File: src/rtl/fnd_pkg.sv
// fnd_pkg: shared constants and helpers for the 7-segment display controller.
// Segment codes are active-low {dp,g,f,e,d,c,b,a}.
package fnd_pkg;

  typedef logic [1:0] digit_idx_t;

  localparam int DP_BIT = 7;

  localparam logic [7:0] SEG_LUT [0:9] = '{
    8'hC0, 8'hF9, 8'hA4, 8'hB0, 8'h99,
    8'h92, 8'h82, 8'hF8, 8'h80, 8'h90
  };

  localparam logic [3:0] COM_PATTERN [0:3] = '{
    4'b1110, 4'b1101, 4'b1011, 4'b0111
  };

  // Tens or ones digit of a 7-bit value, taken mod 100.
  function automatic logic [3:0] dec_digit(
    input logic [6:0] v,
    input logic       tens
  );
    logic [6:0] m;
    logic [6:0] q;
    m = v % 7'd100;
    q = tens ? (m / 7'd10) : (m % 7'd10);
    return q[3:0];
  endfunction

endpackage

File: src/rtl/fnd_bcd_to_seg.sv
// fnd_bcd_to_seg: one decimal digit plus dp to active-low segments.
// Codes 10..15 blank the whole digit, dp included.
module fnd_bcd_to_seg
  import fnd_pkg::*;
(
  input  logic [3:0] i_digit,
  input  logic       i_dp,
  output logic [7:0] o_seg
);

  // LUT lookup; dp driven low when lit.
  always_comb begin
    o_seg = 8'hFF;
    if (i_digit <= 4'd9) begin
      o_seg         = SEG_LUT[i_digit];
      o_seg[DP_BIT] = ~i_dp;
    end
  end

endmodule

File: src/rtl/fnd_controller.sv
// fnd_controller: 4-digit multiplexed display of SS.CC or HH.MM.
// Optional DOT_BLINK_EN: separator dp lit only while msec < 50.
module fnd_controller
  import fnd_pkg::*;
#(
  parameter int SCAN_COUNT = 100_000
) (
  input  logic       clk,
  input  logic       reset,
  input  logic       sel_mode,
  input  logic [6:0] msec,
  input  logic [6:0] sec,
  input  logic [6:0] min,
  input  logic [6:0] hour,
  output logic [3:0] fnd_com,
  output logic [7:0] fnd_data
);

  localparam int CW = $clog2(SCAN_COUNT);
  localparam logic [CW-1:0] LAST = CW'(SCAN_COUNT - 1);

  logic [CW-1:0] r_cnt;
  digit_idx_t    r_idx;
  logic          w_tick;
  logic [6:0]    w_low;
  logic [6:0]    w_high;
  logic [3:0]    w_digit;
  logic          w_dp;
  logic [7:0]    w_seg;

  assign w_tick = (r_cnt == LAST);

  // Slot timer: wraps every SCAN_COUNT cycles.
  always_ff @(posedge clk or posedge reset) begin
    if (reset) r_cnt <= '0;
    else if (w_tick) r_cnt <= '0;
    else r_cnt <= r_cnt + 1'b1;
  end

  // Digit index advances once per slot.
  always_ff @(posedge clk or posedge reset) begin
    if (reset) r_idx <= '0;
    else if (w_tick) r_idx <= r_idx + 1'b1;
  end

  // Field select, digit split and separator dp for the current slot.
  always_comb begin
    w_low   = sel_mode ? min : msec;
    w_high  = sel_mode ? hour : sec;
    w_digit = 4'd0;
    unique case (r_idx)
      2'd0: w_digit = dec_digit(w_low, 1'b0);
      2'd1: w_digit = dec_digit(w_low, 1'b1);
      2'd2: w_digit = dec_digit(w_high, 1'b0);
      2'd3: w_digit = dec_digit(w_high, 1'b1);
    endcase
`ifdef DOT_BLINK_EN
    w_dp = (r_idx == 2'd2) && (msec < 7'd50);
`else
    w_dp = (r_idx == 2'd2);
`endif
  end

  fnd_bcd_to_seg u_seg (
    .i_digit (w_digit),
    .i_dp    (w_dp),
    .o_seg   (w_seg)
  );

  // Registered outputs, com and data aligned.
  always_ff @(posedge clk or posedge reset) begin
    if (reset) begin
      fnd_com  <= 4'b1111;
      fnd_data <= 8'hFF;
    end else begin
      fnd_com  <= COM_PATTERN[r_idx];
      fnd_data <= w_seg;
    end
  end

endmodule
File: config.mk
export PLATFORM = asap7
export DESIGN_NAME = fnd_controller
export DESIGN_NICKNAME = d
export VERILOG_FILES = /design/src/rtl/fnd_pkg.sv /design/src/rtl/fnd_bcd_to_seg.sv /design/src/rtl/fnd_controller.sv
export SDC_FILE = /design/constraint.sdc
export NUM_CORES = 1
export LEC_CHECK = 0
export BUFFER_PORTS_ARGS = -buffer_cell BUFx2_ASAP7_75t_R
export CAP_MARGIN = 20
export CORE_MARGIN = 1.2
export CORE_UTILIZATION = 25
export CORNER = TC
export DETAILED_ROUTE_END_ITERATION = 10
export PLACE_DENSITY = 0.48
export SETUP_SLACK_MARGIN = 20.0
export SLEW_MARGIN = 0
export SYNTH_ARGS = -nofsm -noshare
export SYNTH_HDL_FRONTEND = slang
export SYNTH_SLANG_ARGS = --single-unit
File: constraint.sdc
# times in ps, capacitances in fF
create_clock -name clk -period 1098 [get_ports clk]
set_input_delay 219.6 -clock clk [delete_from_list [all_inputs] [get_ports clk]]
set_output_delay 219.6 -clock clk [all_outputs]
set_load 0.5 [all_outputs]
==> key figures <==
Worst setup path
  – Largest fanout on the critical path: 27
  – Startpoint types: input port
  – Slowest stage delay, CP: between 50 and 60 ps
  – R2R Path Start: r_idx[0]
  – FF-to-FF End: fnd_data[3]
  – Arr. time, crit path: a little under 700 ps
  – Critical-path cell list: BUFx2 > INVx2 > AOI21x1 > OR3x1 > AO32x1 > OR2x6 > AO22x1 > OA211x2 > OA221x2 > OAI21x1 > XNOR2x2 > OAI22x1
  – Reg-to-reg slack, setup: 566 ps
  – CP Buf/Inv Count: 2
  – Slowest CP cell: AO32x1
  – Worst path depth: 12
  – Kind of critical path: input port to flip-flop
  – Critical path destination: fnd_data[3]
  – Worst reg2reg path depth: 11
  – Crit. Startpoint: sel_mode
  – Delay-heaviest family, CP: compound AO/OA/AOI/OAI gates
  – Critical Path RT: ~1100 ps
  – CP endpoint kind: flip-flop

Logic synthesis
  – Warnings from Yosys: 1
  – Synth Flop Type: DFFASRHQNx1
  – Count leader, synth: AND2x2
  – Synthesized area: about 39 sq um
  – Area contributors post-synth: DFFASRHQNx1 29%, AND2x2 7.4%, AO21x1 5.6%
  – Syn Area/Cell: between 0.1 and 0.15 sq um
  – Register area share after synthesis: 29.2%
  – Count of cell types in the netlist: 44
  – Share of the synthesized area in the top cell type: roughly 29%
  – Register bit total from synthesis: 30
  – Asr flop ratio synth: 100%
  – Most instantiated cells after synthesis: 33 x AND2x2, 30 x DFFASRHQNx1, 28 x INVx1
  – Synth Instances: between 300 and 400
  – Cell taking the most area after synthesis: DFFASRHQNx1

Drt
  – Vias/cell: between 6 and 7
  – DR vias: around 2900
  – Number of routed nets with antenna violations: 0
  – Routed len/inst: 1.68 um
  – WL final: between 700 and 800 um
  – Drt first pass iters: 4
  – Post-route DRC: 0
  – DRT iter0 DRCs: slightly below 60

STA
  – Relative slew slack: between 50 and 60%
  – Final number of setup-violating endpoints: 0
  – Tcrit/Tclk final: around three fifths
  – Clk_skew: slightly above 3 ps
  – Fmax: roughly 1500 MHz
  – Worst slew pin tran: between 100 and 150 ps
  – Setup_tns: 0 ps
  – Min cycle time layout: 659 ps
  – Final Slew Violations: 0
  – Final hold violations: 0
  – RSZ-0062 raised after global routing: no

Final layout
  – Area growth syn-to-layout: 16.3%
  – Non-Filler Instances: 466
  – Layout fillers: ~750
  – Ratio of cells with drive above 1 in the final layout: 36.4%
  – NumNets Final: 407
  – Ant diodes: 0

Floorplanning
  – Core area: around 150 sq um
  – I/O pins: 43
  – Rows: 45
  – Initial Util: between 20 and 30%
  – Die Ht: 14.9 um
  – Die ar.: ~220 sq um
  – DIE WIDTH: ~15 um

Placed design
  – Routability Congestion: about 0.57
  – Dpl cells: roughly 460
  – Post-DP HPWL: 636 um
  – Port Buffer Count: 42

Worst hold path
  – Worst min path class: flip-flop to flip-flop

Global routing
  – Gr ovfl total: 0
  – GR Util All Layers: under 10%
  – Global-route wire length before repair: 1290 um
  – M3 usage: under 10%
  – M2 GRT Util: roughly 10%
  – Global-route track usage on M4: under 10%
  – Vias in the first global route: between 2000 and 3000
  – Layer with the highest usage: M2
  – Largest net degree at the start of global routing: 31

Clocking
  – Setup bufs post-CTS: 0
  – CTS tree: done
  – Clock slew at reported path FFs: 19 ps
  – Clock Latency Late Sink: 53 ps
  – CTS root buffer: BUFx4
  – Post-CTS Resized: 0
  – Clock Sinks: 30
  – Deepest clock path buffer count: 2
  – Hold buffers post-CTS: 0
  – CTS Buf Count: 5
  – H-tree levels: 2

Run
  – Max Cap Viol: 0

Outcome
  – Status: finished, final reports clean

Power and ir drop
  – Lkg Pwr: roughly 0.033 uW
  – Max IR drop VDD: 0.507 mV
  – Power Dens Cells: 1830 nW/um^2
[layer usage]
metal / routed length (um) / part of all wire [%] / vias to the layer above
M3: 355 / 45 / 138
M1: - / - / 1180
M7: 0 / 0 / -
M4: 67 / 8.6 / 18
M2: 339 / 43 / 1573
M5: 18 / 2.3 / 0
M6: 0 / 0 / 0
[power breakdown]
part / leakage [uW] / internal [uW] / switching [uW]
clock network: 0.000912 / 11.6 / 10.5
registers: 0.00480 / 24.3 / 0.534
logic: 0.0268 / 17.7 / 18.1
total: 0.0326 / 53.5 / 29.1
[worst reg2reg max path: cells and delay by family (launching register included)]
family          cells  stage delay (ps)
compound gates      6              199
buf+inv             1               29
simple gates        3              118
flops               1              115
xor+xnor            1               51
[per-stage QoR]
step                power [uW]  cell area, sq um  utilization (%)  worst slack [ps]  hold WS [ps]
global placement          61.5              44.5             29.5               381          57.3
global route              86.6              45.2             30.0               417          61.5
CTS                       83.7              45.2             30.0               439          60.4
detailed placement        61.5              44.5             29.5               376          57.3
floorplan                 55.3              40.2                -               461          55.1
finish                    82.7              45.2             30.0               439          60.5
[registers in the layout, summed over array words and instances (netlist names)]
register,cells
r_cnt,17
fnd_data,7
fnd_com,4
r_idx,2
[worst min-delay path by stage]
stage / from / to / slack, ps / depth (start not counted)
2_1_floorplan: r_cnt[0] / r_cnt[0] / 55 / 0
3_3_place_gp: r_cnt[0] / r_cnt[0] / 57 / 0
3_5_place_dp: r_cnt[0] / r_cnt[0] / 57 / 0
4_1_cts: r_cnt[0] / r_cnt[0] / 60 / 0
5_1_grt: r_cnt[0] / r_cnt[0] / 62 / 0
6_report: r_cnt[0] / r_cnt[0] / 61 / 0
[placed cells by master (no fill, tap or decap), types with 2 or more instances in the layout]
cell | netlist | routed
XOR2x2 | 6 | 6
AND2x2 | 33 | 33
INVx2 | 2 | 2
OAI21x1 | 5 | 5
AO22x1 | 6 | 6
MAJx2 | 3 | 3
AND3x1 | 13 | 13
AOI21x1 | 8 | 8
OA22x2 | 2 | 2
BUFx2 | 10 | 42
TIEHIx1 | 1 | 30
NOR2x1 | 16 | 16
NAND2x1 | 24 | 24
OA21x2 | 8 | 8
AOI22x1 | 3 | 3
AO21x1 | 25 | 25
BUFx4 | 0 | 5
INVx1 | 28 | 28
OAI22x1 | 2 | 2
AO32x1 | 9 | 9
AND4x1 | 2 | 2
NAND3x1 | 2 | 2
XNOR2x2 | 9 | 9
OR4x1 | 6 | 6
INVx3 | 1 | 2
OR2x2 | 6 | 6
AND2x4 | 2 | 2
OR3x1 | 25 | 25
DFFASRHQNx1 | 30 | 30
OA211x2 | 8 | 8
[area by class of cell]
cell class                      instances  area (sq um)  area share [%]
Clock buffer                            6         0.685            1.51
Clock inverter                          1        0.0729           0.161
Tie cell                               30          1.31            2.90
Timing Repair Buffer                   43          3.15            6.96
Inverter                               31          1.41            3.13
Multi-Input combinational cell        235          24.6            54.4
Sequential cell                        30          11.4            25.1
Tap cell                               90          2.62            5.80
[cell families (layout without fill, tap and decap cells)]
kind of cell / after synthesis / after routing / share of synthesized area [%]
flops: 30 / 30 / 29.2
fa+ha+maj: 3 / 3 / 1.01
buf+inv: 46 / 81 / 7.38
compound gates: 80 / 80 / 23.2
simple gates: 136 / 136 / 32.5
xor+xnor: 16 / 16 / 6.63
other cells: 1 / 30 / 0.112
No activity file was read; power rests on OpenSTA's default activity.
